--- config.mk ---
export PLATFORM = ihp-sg13g2
export DESIGN_NAME = apb_regfile_slave
export DESIGN_NICKNAME = d
export VERILOG_FILES = /design/src/rtl/apb_slave_pkg.sv /design/src/rtl/apb_reg_bank.sv /design/src/rtl/apb_regfile_slave.sv
export SDC_FILE = /design/constraint.sdc
export NUM_CORES = 1
export LEC_CHECK = 0
export BUFFER_PORTS_ARGS = -buffer_cell sg13g2_buf_4
export CAP_MARGIN = 20
export CORE_ASPECT_RATIO = 2
export CORE_MARGIN = 20
export CORE_UTILIZATION = 40
export CTS_BUF_LIST = sg13g2_buf_8
export DETAILED_ROUTE_END_ITERATION = 10
export PLACE_DENSITY = 0.53
export SLEW_MARGIN = 20
export SYNTH_ARGS = -nofsm -noshare
export SYNTH_HDL_FRONTEND = slang
export SYNTH_SLANG_ARGS = --single-unit
--- constraint.sdc ---
create_clock -name hclk -period 2 [get_ports hclk]
set_input_delay 0.3 -clock hclk [delete_from_list [all_inputs] [get_ports hclk]]
set_output_delay 0.3 -clock hclk [all_outputs]
set_load 0.01 [all_outputs]
--- src/rtl/apb_slave_pkg.sv ---
// Shared types and constants for the APB register-file completer.
package apb_slave_pkg;

    typedef enum logic [1:0] {
        IDLE  = 2'd0,
        WAIT  = 2'd1,
        READY = 2'd2
    } apb_state_e;

    localparam int unsigned APB_WORD_BYTES  = 4;
    localparam int unsigned MAX_WAIT_STATES = 15;

endpackage

--- src/rtl/apb_reg_bank.sv ---
// NUM_REGS x DATA_WIDTH register array: one write port, one combinational read port.
module apb_reg_bank #(
    parameter int unsigned NUM_REGS   = 16,
    parameter int unsigned DATA_WIDTH = 32,
    parameter int unsigned IDX_W      = $clog2(NUM_REGS)
) (
    input  logic                  clk,
    input  logic                  rst,
    input  logic                  we,
    input  logic [IDX_W-1:0]      widx,
    input  logic [DATA_WIDTH-1:0] wdata,
    input  logic [IDX_W-1:0]      ridx,
    output logic [DATA_WIDTH-1:0] rdata
);

    logic [DATA_WIDTH-1:0] mem_q [NUM_REGS];
    logic [DATA_WIDTH-1:0] mem_d [NUM_REGS];

    always_comb begin
        mem_d = mem_q;
        if (we) begin
            mem_d[widx] = wdata;
        end
    end

    always_ff @(posedge clk) begin
        for (int unsigned i = 0; i < NUM_REGS; i++) begin
            if (rst) begin
                mem_q[i] <= '0;
            end else begin
                mem_q[i] <= mem_d[i];
            end
        end
    end

    assign rdata = mem_q[ridx];

endmodule

--- src/rtl/apb_regfile_slave.sv ---
// APB completer decoding a window of NUM_REGS word registers with fixed wait
// states; out-of-window or misaligned accesses complete with pslverr.
module apb_regfile_slave
    import apb_slave_pkg::*;
#(
    parameter int unsigned            ADDR_WIDTH  = 32,
    parameter int unsigned            DATA_WIDTH  = 32,
    parameter int unsigned            NUM_REGS    = 16,
    parameter logic [ADDR_WIDTH-1:0]  BASE_ADDR   = '0,
    parameter int unsigned            WAIT_STATES = 0
) (
    input  logic                  hclk,
    input  logic                  hreset,
    input  logic                  psel,
    input  logic                  penable,
    input  logic                  pwrite,
    input  logic [ADDR_WIDTH-1:0] paddr,
    input  logic [DATA_WIDTH-1:0] pwdata,
    output logic [DATA_WIDTH-1:0] prdata,
    output logic                  pready,
    output logic                  pslverr
);

    localparam int unsigned           IDX_W  = $clog2(NUM_REGS);
    localparam logic [ADDR_WIDTH-1:0] WINDOW = ADDR_WIDTH'(NUM_REGS * APB_WORD_BYTES);
    localparam logic [3:0]            WS     = 4'(WAIT_STATES);

    apb_state_e            state_q, state_d;
    logic [3:0]            cnt_q, cnt_d;
    logic [IDX_W-1:0]      idx_q, idx_d;
    logic                  write_q, write_d;
    logic [DATA_WIDTH-1:0] wdata_q, wdata_d;
    logic                  err_q, err_d;
    logic [DATA_WIDTH-1:0] prdata_q, prdata_d;
    logic                  pready_q, pready_d;
    logic                  pslverr_q, pslverr_d;

    logic                  setup;
    logic                  addr_err;
    logic [ADDR_WIDTH-1:0] offset;
    logic                  bank_we;
    logic [DATA_WIDTH-1:0] bank_rdata;

    assign setup    = psel && !penable;
    assign offset   = paddr - BASE_ADDR;
    assign addr_err = (paddr[1:0] != 2'b00) || (paddr < BASE_ADDR) || (offset >= WINDOW);

    apb_reg_bank #(
        .NUM_REGS   (NUM_REGS),
        .DATA_WIDTH (DATA_WIDTH),
        .IDX_W      (IDX_W)
    ) u_bank (
        .clk   (hclk),
        .rst   (hreset),
        .we    (bank_we),
        .widx  (idx_q),
        .wdata (wdata_q),
        .ridx  (idx_d),
        .rdata (bank_rdata)
    );

    always_ff @(posedge hclk) begin
        if (hreset) begin
            state_q   <= IDLE;
            cnt_q     <= '0;
            idx_q     <= '0;
            write_q   <= 1'b0;
            wdata_q   <= '0;
            err_q     <= 1'b0;
            prdata_q  <= '0;
            pready_q  <= 1'b0;
            pslverr_q <= 1'b0;
        end else begin
            state_q   <= state_d;
            cnt_q     <= cnt_d;
            idx_q     <= idx_d;
            write_q   <= write_d;
            wdata_q   <= wdata_d;
            err_q     <= err_d;
            prdata_q  <= prdata_d;
            pready_q  <= pready_d;
            pslverr_q <= pslverr_d;
        end
    end

    always_comb begin
        state_d = state_q;
        case (state_q)
            IDLE: begin
                if (setup) begin
                    state_d = (WS == 4'd0) ? READY : WAIT;
                end
            end
            WAIT: begin
                if (!psel) begin
                    state_d = IDLE;
                end else if (cnt_q <= 4'd1) begin
                    state_d = READY;
                end
            end
            READY: begin
                if (!psel || penable) begin
                    state_d = IDLE;
                end
            end
            default: state_d = IDLE;
        endcase
    end

    // The read port is addressed by idx_d so a zero-wait read can sample the
    // bank on the same edge that captures the address.
    always_comb begin
        cnt_d     = cnt_q;
        idx_d     = idx_q;
        write_d   = write_q;
        wdata_d   = wdata_q;
        err_d     = err_q;
        bank_we   = 1'b0;
        prdata_d  = '0;

        if (state_q == IDLE && setup) begin
            cnt_d   = WS;
            idx_d   = paddr[2 +: IDX_W];
            write_d = pwrite;
            wdata_d = pwdata;
            err_d   = addr_err;
        end

        if (state_q == WAIT && cnt_q != 4'd0) begin
            cnt_d = cnt_q - 4'd1;
        end

        if (state_q == READY && psel && penable && write_q && !err_q) begin
            bank_we = 1'b1;
        end

        pready_d  = (state_d == READY);
        pslverr_d = (state_d == READY) && err_d;

        if (state_d == READY) begin
            if (state_q == READY) begin
                prdata_d = prdata_q;
            end else if (!err_d && !write_d) begin
                prdata_d = bank_rdata;
            end
        end
    end

    assign prdata  = prdata_q;
    assign pready  = pready_q;
    assign pslverr = pslverr_q;

endmodule

After elaboration in Yosys (flattened, before gate mapping)
Cells that the tools add are included.
Word-level totals
  bits in registers: 590
  bits of input ports: 69
  output and inout port bits: 34
  logic and storage cells: 77
Cells by class
  add/subtract/negate cells: 1
  magnitude comparators: 5
  equal/unequal tests: 3
  bitwise logic cells: 3
  mux-type cells: 18
  reductions and logical operators: 22
Operators by type and width (number)
  512-bit bitwise mux: 1
  32-bit binary-select mux with 4-bit select: 1
  32-bit demux with 4-bit select: 1
  32-bit 2-to-1 mux: 4
  32-bit by 7-bit >= comparator with 1-bit output, second input constant: 1
  4-bit 2-to-1 mux: 3
  5-bit >= comparator, second input constant: 2
  1-bit logical AND: 10
  4-bit NOT with 5-bit output: 2
  2-bit 2-to-1 mux: 4
  2-bit case mux with 3 select lines: 1
  1-bit logical NOT: 5
  5-bit by 1-bit < comparator with 1-bit output, second input constant: 1
  2-bit == test, second input constant: 2
  4-bit by 1-bit <= comparator with 1-bit output, second input constant: 1
  2-bit nonzero test: 2
  4-bit nonzero test: 1
  4-bit by 1-bit subtractor with 4-bit output, second input constant: 1
  1-bit 2-to-1 mux: 3
  2-bit by 1-bit == test with 1-bit output, second input constant: 1
  2-bit logical NOT: 1
  1-bit logical OR: 2
  2-bit OR reduction: 1
  1-bit NOT: 1

Logic depth before layout (Yosys ltp)
Gate-level depths: netlist of the first run.
  word-level depth: 9
  gate-level depth with buffers: 13
  gate-level depth less buffers: 7

Cells and area by module
A second synthesis of the first run with hierarchy kept.
Second synthesis, totals
  cell total of the unflattened synthesis: 2984
  area total of the unflattened synthesis: 55360.9 um^2
Modules (own cells, without submodules)
  apb_reg_bank: times used 1, sequential area each 25082.3 um^2, area each 48935.6 um^2, cells an instance 2621
  apb_regfile_slave: times used 1, sequential area each 3772.1 um^2, area each 6425.4 um^2, cells an instance 363

Worst setup path after synthesis of the first run
Ideal clock, no wire load.
  kind: input to register
  from: in psel
  to: reg prdata_q[21], in the netlist prdata[21]
  setup slack: 0.435 ns
  data required time: 1.883 ns
  setup time: 0.117 ns
  buffers on the path: 5
  data arrival time: 1.448 ns
  cell stages on the path: 12
  cell sequence: buf_8 > inv_4 > nor4_2 > buf_8 > mux2_2 > buf_8 > buf_16 > buf_16 > mux4_1 > mux2_1 > nand2_2 > nand2_1
On the way
  word-level cells in the longest chain between the ends: 8
  elaborated cells between the ends (all ways): 22
  those cells by class: eq/ne: 1; mux: 11; bitwise: 2; reduce/logical: 8
RTL lines
  start: declaration: RTL line apb_regfile_slave.sv:14  | input logic psel,
  1-bit logical AND: RTL line apb_regfile_slave.sv:44  | assign setup = psel && !penable;
  1-bit logical AND: RTL line apb_regfile_slave.sv:121  | if (state_q == IDLE && setup) begin
  4-bit 2-to-1 mux: RTL line apb_regfile_slave.sv:121
  4-bit NOT with 5-bit output (implied by the code): RTL line apb_reg_bank.sv:36  | assign rdata = mem_q[ridx];
  32-bit binary-select mux with 4-bit select: RTL line apb_reg_bank.sv:36
  32-bit 2-to-1 mux (implied by the code) (2 in a row): RTL line apb_reg_bank.sv:36
  32-bit 2-to-1 mux: RTL line apb_regfile_slave.sv:143  | end else if (!err_d && !write_d) begin
  end signal: assignment: RTL line apb_regfile_slave.sv:80  | prdata_q <= prdata_d;
  end: declaration: RTL line apb_regfile_slave.sv:34  | logic [DATA_WIDTH-1:0] prdata_q, prdata_d;
Several ways; a longest one is shown, not always the timed one. The select of a mux whose other input is x is not followed.
A chain may end at the register's enable or synchronous reset.

Final worst setup path of the first run
  from: reg state_q[0]
  to: reg prdata_q[5], in the netlist prdata[5]
On the way
  word-level cells in the longest chain between the ends: 8
  elaborated cells between the ends (all ways): 23
  those cells by class: eq/ne: 3; mux: 12; bitwise: 2; reduce/logical: 6
RTL lines
  start: declaration: RTL line apb_regfile_slave.sv:28  | apb_state_e state_q, state_d;
  start signal: assignment: RTL line apb_regfile_slave.sv:74  | state_q <= state_d;
  2-bit logical NOT: RTL line apb_regfile_slave.sv:88, apb_regfile_slave.sv:121
  1-bit logical AND: RTL line apb_regfile_slave.sv:121
  4-bit 2-to-1 mux: RTL line apb_regfile_slave.sv:121
  4-bit NOT with 5-bit output (implied by the code): RTL line apb_reg_bank.sv:36
  32-bit binary-select mux with 4-bit select: RTL line apb_reg_bank.sv:36
  32-bit 2-to-1 mux (implied by the code) (2 in a row): RTL line apb_reg_bank.sv:36
  32-bit 2-to-1 mux: RTL line apb_regfile_slave.sv:143
Several ways; a longest one is shown, not always the timed one. The select of a mux whose other input is x is not followed.

==> impl_metrics.yaml, run 1 <==
clock_tree:
  clkLatencyLatePin_ns: 0.39
  root_buffer: "buf_8"
  numCtsBuffers: 91
  clk_path_buf_depth: 3
  cts_tree: "built"
  clk_pin_slew_ns: 0.04
  cts_max_level: 4
  cts.sink_count: 589
  ctsHoldBuffers: 0
  cts_setup_buffers: 0
  ctsResizeCount: 0
drt:
  wl_per_cell_um: 35.2
  vias: 23600
  first_iter_violations: 1187
  dr.pass1.iters: 5
  routed_wl_um: 136000
  ant_nets: 0
  drc_errors: 0
  viasPerCell: 6.08
timing:
  tightest_slew_ns: 0.432
  drv_fanout: 1
  tns_ns: 0
  final-max-slew-violation-count: 0
  timing.fmax_mhz: 554
  slew_headroom_pct: 82.8
  clock_skew_ns: 0.0170
  min_period_ns: 1.80
  setup_violations: 0
  post-route-period-util_pct: 90.2
  hold_viol: 0
  hold-worst-slack_ns: 0.0825
  rsz0062_at_grt: "no"
min_path:
  hp-class: "in -> reg"
grt:
  grt_usage_pct: 10.3
  grt_max_degree: 17
  grt_pass1_wl_um: 199000
  gr-total-overflow: 0
  antenna_found_initial: 0
  grt_pass1_vias: 23700
place:
  placed_cells: 3775
  placement.io_buffers: 102
  gp_congestion: 0.496
  dp_hpwl_um: 107000
worst_setup_path:
  critPathKind: "reg -> reg"
  crit_arrival_ns: 2.07
  worst_setup_path_start_kind: "register"
  endpoint_kind: "register"
  worstPathMaxFanout: 7
  crit_required_ns: 2.26
yosys:
  synth_top_area_share_pct: 51.7
  ys.flop_type: "dfrbpq_1"
  postSynthAreaPerCell_um2: 18.9
  synth.distinct_cells: 33
  netlist_area_um2: 55800
  synth.cells.most_frequent: "nand2_1, dfrbpq_1, a21oi_1"
  synthTopCellsByArea: "dfrbpq_1, nand2_1, mux4_1, a21oi_1, a21oi_2"
  synth_most_common_cell: "nand2_1"
  syn_inst: 2949
  yosysTopAreaCell: "dfrbpq_1"
  ys_warn_count: 1
  yosysSeqAreaShare_pct: 51.7
  ys_ff_latch: 589
final_layout:
  final_util_pct: 46.3
  area_growth_pct: 15.0
  multiInputGateArea_um2: 21800
  layout.cells.non_filler: 3877
  diodes: 0
  fill_cells: 8162
  drive_above_1_share_pct: 16.9
  fin_nets: 3941
  regArea_um2: 28900
die:
  coreArea_um2: 139000
  row_count: 139
  die_h_um: 568
  die_area_um2: 173000
  pin_count: 103
  well_tap_count: 0
  initial_core_util_pct: 40.3
  die_x_um: 304
power_and_ir_drop:
  ir_worst_vdd_mv: 14.9
  p_leak_nw: 4960
  powerDensity_nw_per_um2: 375
outcome:
  status: "complete, but fails checks"
  violations: "max-fanout violations"
run:
  max_cap_violations: 0
-- logic make-up (layout without fill, tap and decap cells) --
group / count (synthesis) / count (layout) / synth area share [%]
AO/OA/AOI/OAI: 588 / 588 / 10.9
buffers and inverters: 334 / 674 / 9.29
flip-flops: 589 / 589 / 51.7
multiplexers: 196 / 196 / 10.9
other: 1 / 589 / 0.0130
AND/OR/NAND/NOR: 1241 / 1241 / 17.2
-- layer usage --
metal   part of all wire, %  wire (um)  GRT usage [%]
Metal2                   60      81600           29.1
Metal5                    0          0              0
Metal4                  3.4       4600          0.234
Metal3                   37      50200           13.5
-- through the flow --
step	cell area (um2)	setup slack, ns	total power, mW
final	64200	0.196	24.1
after global routing	64200	0.0503	24.6
after CTS	64200	0.152	24.1
after detailed placement	61800	0.0484	17.5
after global placement	61800	0.0533	17.5
after floorplan	60100	0.435	17.2
-- critical path, stage by stage (launching register included) --
cell      delay (ns)
dfrbpq_1        0.23
nor4_2          0.18
buf_2           0.15
mux2_1          0.15
buf_1           0.13
buf_4           0.17
buf_1           0.19
mux4_1          0.18
mux2_1          0.13
a22oi_1         0.10
nand2_1         0.07
-- final timing paths --
| path | startpoint | endpoint | slack [ns] | cells past startpoint |
|---|---|---|---|---|
| setup reg to reg | state_q[0]$_SDFF_PP0_ | prdata[5]$_SDFFE_PP0N_ | 0.20 | 10 |
| setup / recovery | state_q[0]$_SDFF_PP0_ | prdata[5]$_SDFFE_PP0N_ | 0.20 | 10 |
| hold reg to reg | u_bank.mem_q[133]$_SDFFE_PP0P_ | u_bank.mem_q[133]$_SDFFE_PP0P_ | 0.30 | 2 |
| hold / removal | pwdata[26] | wdata_q[26]$_SDFFE_PP0P_ | 0.08 | 3 |
-- flip-flops by register name (all words and copies together) (netlist names) --
signal	flops
u_bank.mem_q	512
prdata	32
wdata_q	32
cnt_q	4
idx_q	4
state_q	2
err_q	1
pslverr	1
write_q	1
-- layout make-up --
type	instances	share of cell area, %
Tie cell	589	6.66
Sequential cell	589	44.9
Timing Repair Buffer	569	10.8
Clock buffer	98	3.60
Multi-Input combinational cell	2025	33.9
Inverter	7	0.0678
-- layout by cell type (no fill, tap or decap), types with 10 or more instances in the layout --
| cell | count |
|---|---|
| buf_4 | 168 |
| nand2_2 | 99 |
| tiehi | 589 |
| buf_1 | 254 |
| a22oi_1 | 32 |
| mux4_1 | 128 |
| mux2_1 | 67 |
| buf_8 | 170 |
| a21oi_2 | 127 |
| a21oi_1 | 423 |
| buf_2 | 64 |
| nand2_1 | 1068 |
| nor3_1 | 10 |
| dfrbpq_1 | 589 |
-- power breakdown --
| group | total (mW) | switching [mW] | internal, mW |
|---|---|---|---|
| combinational | 1.32 | 0.655 | 0.665 |
| sequential | 16.0 | 0.0351 | 16.0 |
| clock | 6.77 | 3.16 | 3.61 |
Note: power is estimated with default switching activity, not from simulation.
==> run 2: changes to the inputs <==
==> constraint.sdc (replaced) <==
create_clock -name hclk -period 1.85 [get_ports hclk]
set_input_delay 0.2775 -clock hclk [delete_from_list [all_inputs] [get_ports hclk]]
set_output_delay 0.2775 -clock hclk [all_outputs]
set_load 0.01 [all_outputs]
==> run 2 against run 1 <==
  * The run still ends with max-fanout violations unresolved
  * Combinational power up 15%
  * Utilization up 1.4 points
  * Routed wire length up 1.7%
  * Via count up 1.4%
  * Power up 8.4%
  * Non-clock buffer count up 48
  * Worst hold slack worse by 0.0013 ns
  * Critical path type unchanged
  * Largest power group unchanged
  * Highest routed layer is now Metal5
==> impl_metrics.yaml, run 2 (synthesis gave the netlist of run 1 again) <==
outcome:
  status: "complete, but fails checks"
  violations: "max-fanout violations"
grt:
  grt_pass1_vias: 23700
  grt_pass1_wl_um: 201000
  gr-total-overflow: 0
  grt_max_degree: 17
  grt_usage_pct: 10.5
  antenna_found_initial: 3
timing:
  final-max-slew-violation-count: 0
  min_period_ns: 1.74
  rsz0062_at_grt: "no"
  timing.fmax_mhz: 576
  setup_violations: 0
  tightest_slew_ns: 0.408
  slew_headroom_pct: 83.7
  hold-worst-slack_ns: 0.0812
  drv_fanout: 1
  clock_skew_ns: 0.0134
  setup_ws_ns: 0.113
  post-route-period-util_pct: 93.9
  hold_viol: 0
drt:
  viasPerCell: 6.09
  drc_errors: 0
  wl_metal4_um: 5690
  wl_per_cell_um: 35.3
  routed_wl_um: 139000
  first_iter_violations: 1388
  dr.pass1.iters: 5
  wl_metal2_um: 81800
  ant_nets: 0
  vias: 23900
  wl_metal3_um: 51200
power_and_ir_drop:
  comb_power_share_pct: 5.8
  p_leak_nw: 4890
  p_switching_mw: 4.16
  ir_worst_vdd_mv: 19.0
  p_int_mw: 22.0
  p_seq_share_pct: 66.2
  p_total_mw: 26.1
  power_frac_clock_pct: 28.0
  powerDensity_nw_per_um2: 395
  swShare_pct: 15.9
die:
  pin_count: 103
  coreArea_um2: 139000
  die_x_um: 304
  well_tap_count: 0
  row_count: 139
  die_h_um: 568
  initial_core_util_pct: 40.3
  die_area_um2: 173000
place:
  dpl_cell_area_um2: 63300
  place_ws_ns: -0.0636
  gp_congestion: 0.492
  placement.io_buffers: 102
  dp_hpwl_um: 108000
worst_setup_path:
  regToRegStartpoint: "state_q[0]$_SDFF_PP0_"
  worst_setup_path_start_kind: "register"
  reg2reg_slack_ns: 0.11
  crit_arrival_ns: 1.98
  timing.rr.end: "prdata[28]$_SDFFE_PP0N_"
  critPathKind: "reg -> reg"
  cp-startpoint: "state_q[0]$_SDFF_PP0_"
  endpoint: "prdata[28]$_SDFFE_PP0N_"
  ff2ff_path_depth: 9
  worstPathMaxFanout: 8
  crit_required_ns: 2.09
  endpoint_kind: "register"
clock_tree:
  cts_tree: "built"
  cts.sink_count: 589
  numCtsBuffers: 91
  clk_pin_slew_ns: 0.04
  clkLatencyLatePin_ns: 0.38
  root_buffer: "buf_8"
  cts_max_level: 4
  clk_path_buf_depth: 3
final_layout:
  top_register: "u_bank.mem_q"
  diodes: 0
  final_common_cell: "nand2_1"
  final_util_pct: 47.7
  area_growth_pct: 18.4
  final_cell_mix: "nand2_1, tiehi, dfrbpq_1, a21oi_1, buf_1"
  fin_nets: 3989
  largest_register_ffs: 512
  finish.instance_area_um2: 66100
  fill_cells: 8045
  drive_above_1_share_pct: 17.8
run:
  max_cap_violations: 0
min_path:
  hp-class: "in -> reg"
==> run 2: changes by cell type in the layout (fill, tap and decap cells not counted), moves of 7 or more <==
cell / change
buf_1: -18
buf_16: +17
buf_2: -13
buf_4: -7
buf_8: +45
dlygate4sd3_1: +24
==> run 2: routing by layer <==
layer / share of wire, % / track usage (%)
Metal3: 37 / 13.8
Metal5: 0.034 / 0
Metal4: 4.1 / 0.273
Metal2: 59 / 29.5
==> run 2: final cells by class <==
type                       instances  area [um2]  share of cell area (%)
timing repair buffer             617        8820                    13.3
tie                              589        4270                    6.47
sequential                       589       28900                    43.7
multi-input combinational       2025       21800                    33.0
inverter                           7        43.5                  0.0659
clock buffer                      98        2310                    3.50
==> run 2: power groups by stage <==
| stage | clock, mW | combinational [mW] | sequential (mW) |
|---|---|---|---|
| 2_1_floorplan | 0 | 1.10 | 17.4 |
| 3_3_place_gp | 0 | 1.45 | 17.5 |
| 3_5_place_dp | 0 | 1.46 | 17.5 |
| 4_1_cts | 7.37 | 1.47 | 17.3 |
| 5_1_grt | 7.83 | 1.62 | 17.3 |
| 6_report | 7.30 | 1.52 | 17.3 |
==> run 2: how the worst min path moves through the flow <==
stage	startpoint	endpoint	depth (start not counted)
global route	pwdata[9]	wdata_q[9]$_SDFFE_PP0P_	3
finish	pwdata[9]	wdata_q[9]$_SDFFE_PP0P_	3
CTS	pwdata[26]	wdata_q[26]$_SDFFE_PP0P_	3
detailed placement	u_bank.mem_q[118]$_SDFFE_PP0P_	u_bank.mem_q[118]$_SDFFE_PP0P_	2
floorplan	u_bank.mem_q[186]$_SDFFE_PP0P_	u_bank.mem_q[186]$_SDFFE_PP0P_	2
global placement	u_bank.mem_q[242]$_SDFFE_PP0P_	u_bank.mem_q[242]$_SDFFE_PP0P_	2
==> run 2: worst max-delay path, stage by stage, from the launching register on <==
cell,delay [ns]
dfrbpq_2,0.21
nor4_2,0.20
buf_8,0.13
mux2_1,0.15
buf_8,0.13
buf_8,0.12
mux4_1,0.28
mux2_1,0.16
a22oi_1,0.14
nand2_1,0.07
==> run 2: repair_timing <==
action / in CTS / in global routing
endpoints found under the setup margin: 0 / 23
gates resized for setup: 0 / 4
hold buffers: 5 / 23
setup buffers: 0 / 1
endpoints found under the hold margin: 5 / 23
==> run 2: through the flow <==
| step | std cells | setup TNS [ns] |
|---|---|---|
| finish | 3925 | 0 |
| global route | 3925 | 0 |
| global placement | 3798 | -0.244 |
| detailed placement | 3798 | -0.258 |
| CTS | 3901 | 0 |
| floorplan | 3537 | 0 |
==> run 3: changes to the inputs <==
--- a/config.mk
+++ b/config.mk
@@ -12,6 +12,7 @@
 export CORE_UTILIZATION = 40
 export CTS_BUF_LIST = sg13g2_buf_8
 export DETAILED_ROUTE_END_ITERATION = 10
+export MAX_ROUTING_LAYER = Metal4
 export PLACE_DENSITY = 0.53
 export SLEW_MARGIN = 20
 export SYNTH_ARGS = -nofsm -noshare
==> run 3 against run 2 <==
  * The run still ends with max-fanout violations unresolved
  * Sequential power hardly changed
  * Design area did not move
  * Utilization unchanged
  * Power about the same
  * Fmax grew 1.6%
  * Clock-buffer cell count unchanged
==> impl_metrics.yaml, run 3 (synthesis gave the netlist of run 1 again) <==
min_path:
  hold_depth: 3
  min_from: "pwdata[9]"
  min_to: "wdata_q[9]$_SDFFE_PP0P_"
  hp-class: "in -> reg"
final_layout:
  finish.instance_area_um2: 66100
  area_growth_pct: 18.4
  top_register: "u_bank.mem_q"
  fill_cells: 8045
  final_common_cell: "nand2_1"
  largest_register_ffs: 512
  final_cell_mix: "nand2_1, tiehi, dfrbpq_1, a21oi_1, buf_1"
  fin_nets: 3989
  diodes: 0
  drive_above_1_share_pct: 17.8
timing:
  min_period_ns: 1.71
  hold_viol: 0
  rsz0062_at_grt: "no"
  slew_headroom_pct: 84.5
  tns_ns: 0
  hold-worst-slack_ns: 0.0774
  post-route-period-util_pct: 92.4
  drv_fanout: 1
  final-max-slew-violation-count: 0
  clock_skew_ns: 0.0143
  timing.fmax_mhz: 585
  tightest_slew_ns: 0.388
  setup_ws_ns: 0.141
  setup_violations: 0
power_and_ir_drop:
  p_total_mw: 26.1
  p_leak_nw: 4890
  powerDensity_nw_per_um2: 395
  ir_worst_vdd_mv: 19.2
place:
  gp_congestion: 0.607
  dpl_cell_area_um2: 63300
  place_ws_ns: -0.0636
  placement.io_buffers: 102
  dp_hpwl_um: 108000
worst_setup_path:
  reg2reg_slack_ns: 0.14
  crit_top_cell: "buf_8"
  crit_arrival_ns: 1.96
  timing.rr.end: "prdata[28]$_SDFFE_PP0N_"
  crit_slowest_cell: "mux4_1"
  ff2ff_path_depth: 9
  slowest_delay_ns: 0.27
  critical_path.top_delay_family: "multiplexers"
  worst_setup_path_start_kind: "register"
  crit_required_ns: 2.10
  endpoint_kind: "register"
  path_cells: "nor4_2 > buf_8 > mux2_1 > buf_8 > buf_8 > mux4_1 > mux2_1 > a22oi_1 > nand2_1"
  critPathKind: "reg -> reg"
  worstPathMaxFanout: 8
  cp_num_buf_inv: 3
  regToRegStartpoint: "state_q[0]$_SDFF_PP0_"
outcome:
  status: "complete, but fails checks"
  violations: "max-fanout violations"
grt:
  gr-total-overflow: 0
  grt_usage_pct: 14.4
  grt_max_degree: 17
  grt_pass1_vias: 23900
  grt_pass1_wl_um: 201000
  antenna_found_initial: 2
drt:
  routed_wl_um: 138000
  wl_per_cell_um: 35.3
  vias: 23900
  drc_errors: 0
  viasPerCell: 6.09
  ant_nets: 0
  dr.pass1.iters: 4
  first_iter_violations: 1405
die:
  die_h_um: 568
  die_x_um: 304
  die_area_um2: 173000
  row_count: 139
  coreArea_um2: 139000
  well_tap_count: 0
  initial_core_util_pct: 40.3
  pin_count: 103
clock_tree:
  cts_max_level: 4
  clk_path_buf_depth: 3
  clk_pin_slew_ns: 0.04
  clkLatencyLatePin_ns: 0.38
  root_buffer: "buf_8"
  cts.sink_count: 589
  numCtsBuffers: 91
  cts_tree: "built"
run:
  max_cap_violations: 0
-- run 3: cell counts in the layout (fill, tap and decap cells not counted) --
No cell type changed its count.
-- run 3: cell type report --
| cell class | count | area [um2] | area share (%) |
|---|---|---|---|
| Timing Repair Buffer | 617 | 8820 | 13.3 |
| Multi-Input combinational cell | 2025 | 21800 | 33.0 |
| Clock buffer | 98 | 2310 | 3.50 |
| Inverter | 7 | 43.5 | 0.0659 |
| Tie cell | 589 | 4270 | 6.47 |
| Sequential cell | 589 | 28900 | 43.7 |
-- run 3: how the worst max path moves through the flow --
stage | startpoint | slack, ns | cells past startpoint | to
4_1_cts | state_q[0]$_SDFF_PP0_ | 0.06 | 9 | prdata[28]$_SDFFE_PP0N_
3_3_place_gp | psel | -0.06 | 11 | prdata[28]$_SDFFE_PP0N_
2_1_floorplan | psel | 0.31 | 12 | prdata[21]$_SDFFE_PP0N_
5_1_grt | state_q[0]$_SDFF_PP0_ | 0.006 | 9 | prdata[28]$_SDFFE_PP0N_
3_5_place_dp | psel | -0.06 | 11 | prdata[29]$_SDFFE_PP0N_
6_report | state_q[0]$_SDFF_PP0_ | 0.14 | 9 | prdata[28]$_SDFFE_PP0N_
-- run 3: through the flow --
step	util, %	cells
after floorplan	-	3537
after global placement	45.6	3798
after detailed placement	45.6	3798
after CTS	47.4	3901
after global routing	47.7	3925
final	47.7	3925
-- run 3: metal layers --
metal | wire [um] | track usage (%) | vias up
Metal2 | 81900 | 29.5 | 11400
Metal1 | - | - | 11900
Metal5 | 0 | - | -
Metal4 | 5400 | 0.337 | 0
Metal3 | 51200 | 13.7 | 589
-- run 3: repair_timing --
| action | 4_1_cts | 5_1_grt |
|---|---|---|
| endpoints found under the hold margin | 5 | 23 |
| resized for setup | 0 | 4 |
| setup endpoints to repair | 0 | 23 |
| hold buffers | 5 | 23 |
| setup buffers | 0 | 1 |
-- run 3: report_power, final --
part	switching [mW]	total (mW)	internal, mW
Combinational	0.722	1.52	0.796
Clock	3.39	7.29	3.90
Sequential	0.0380	17.3	17.3
-- run 3: tightest hold or removal path, cell delays in order --
cell and delay, ns:
buf_4 0.06, nand2_1 0.03, a21oi_1 0.05
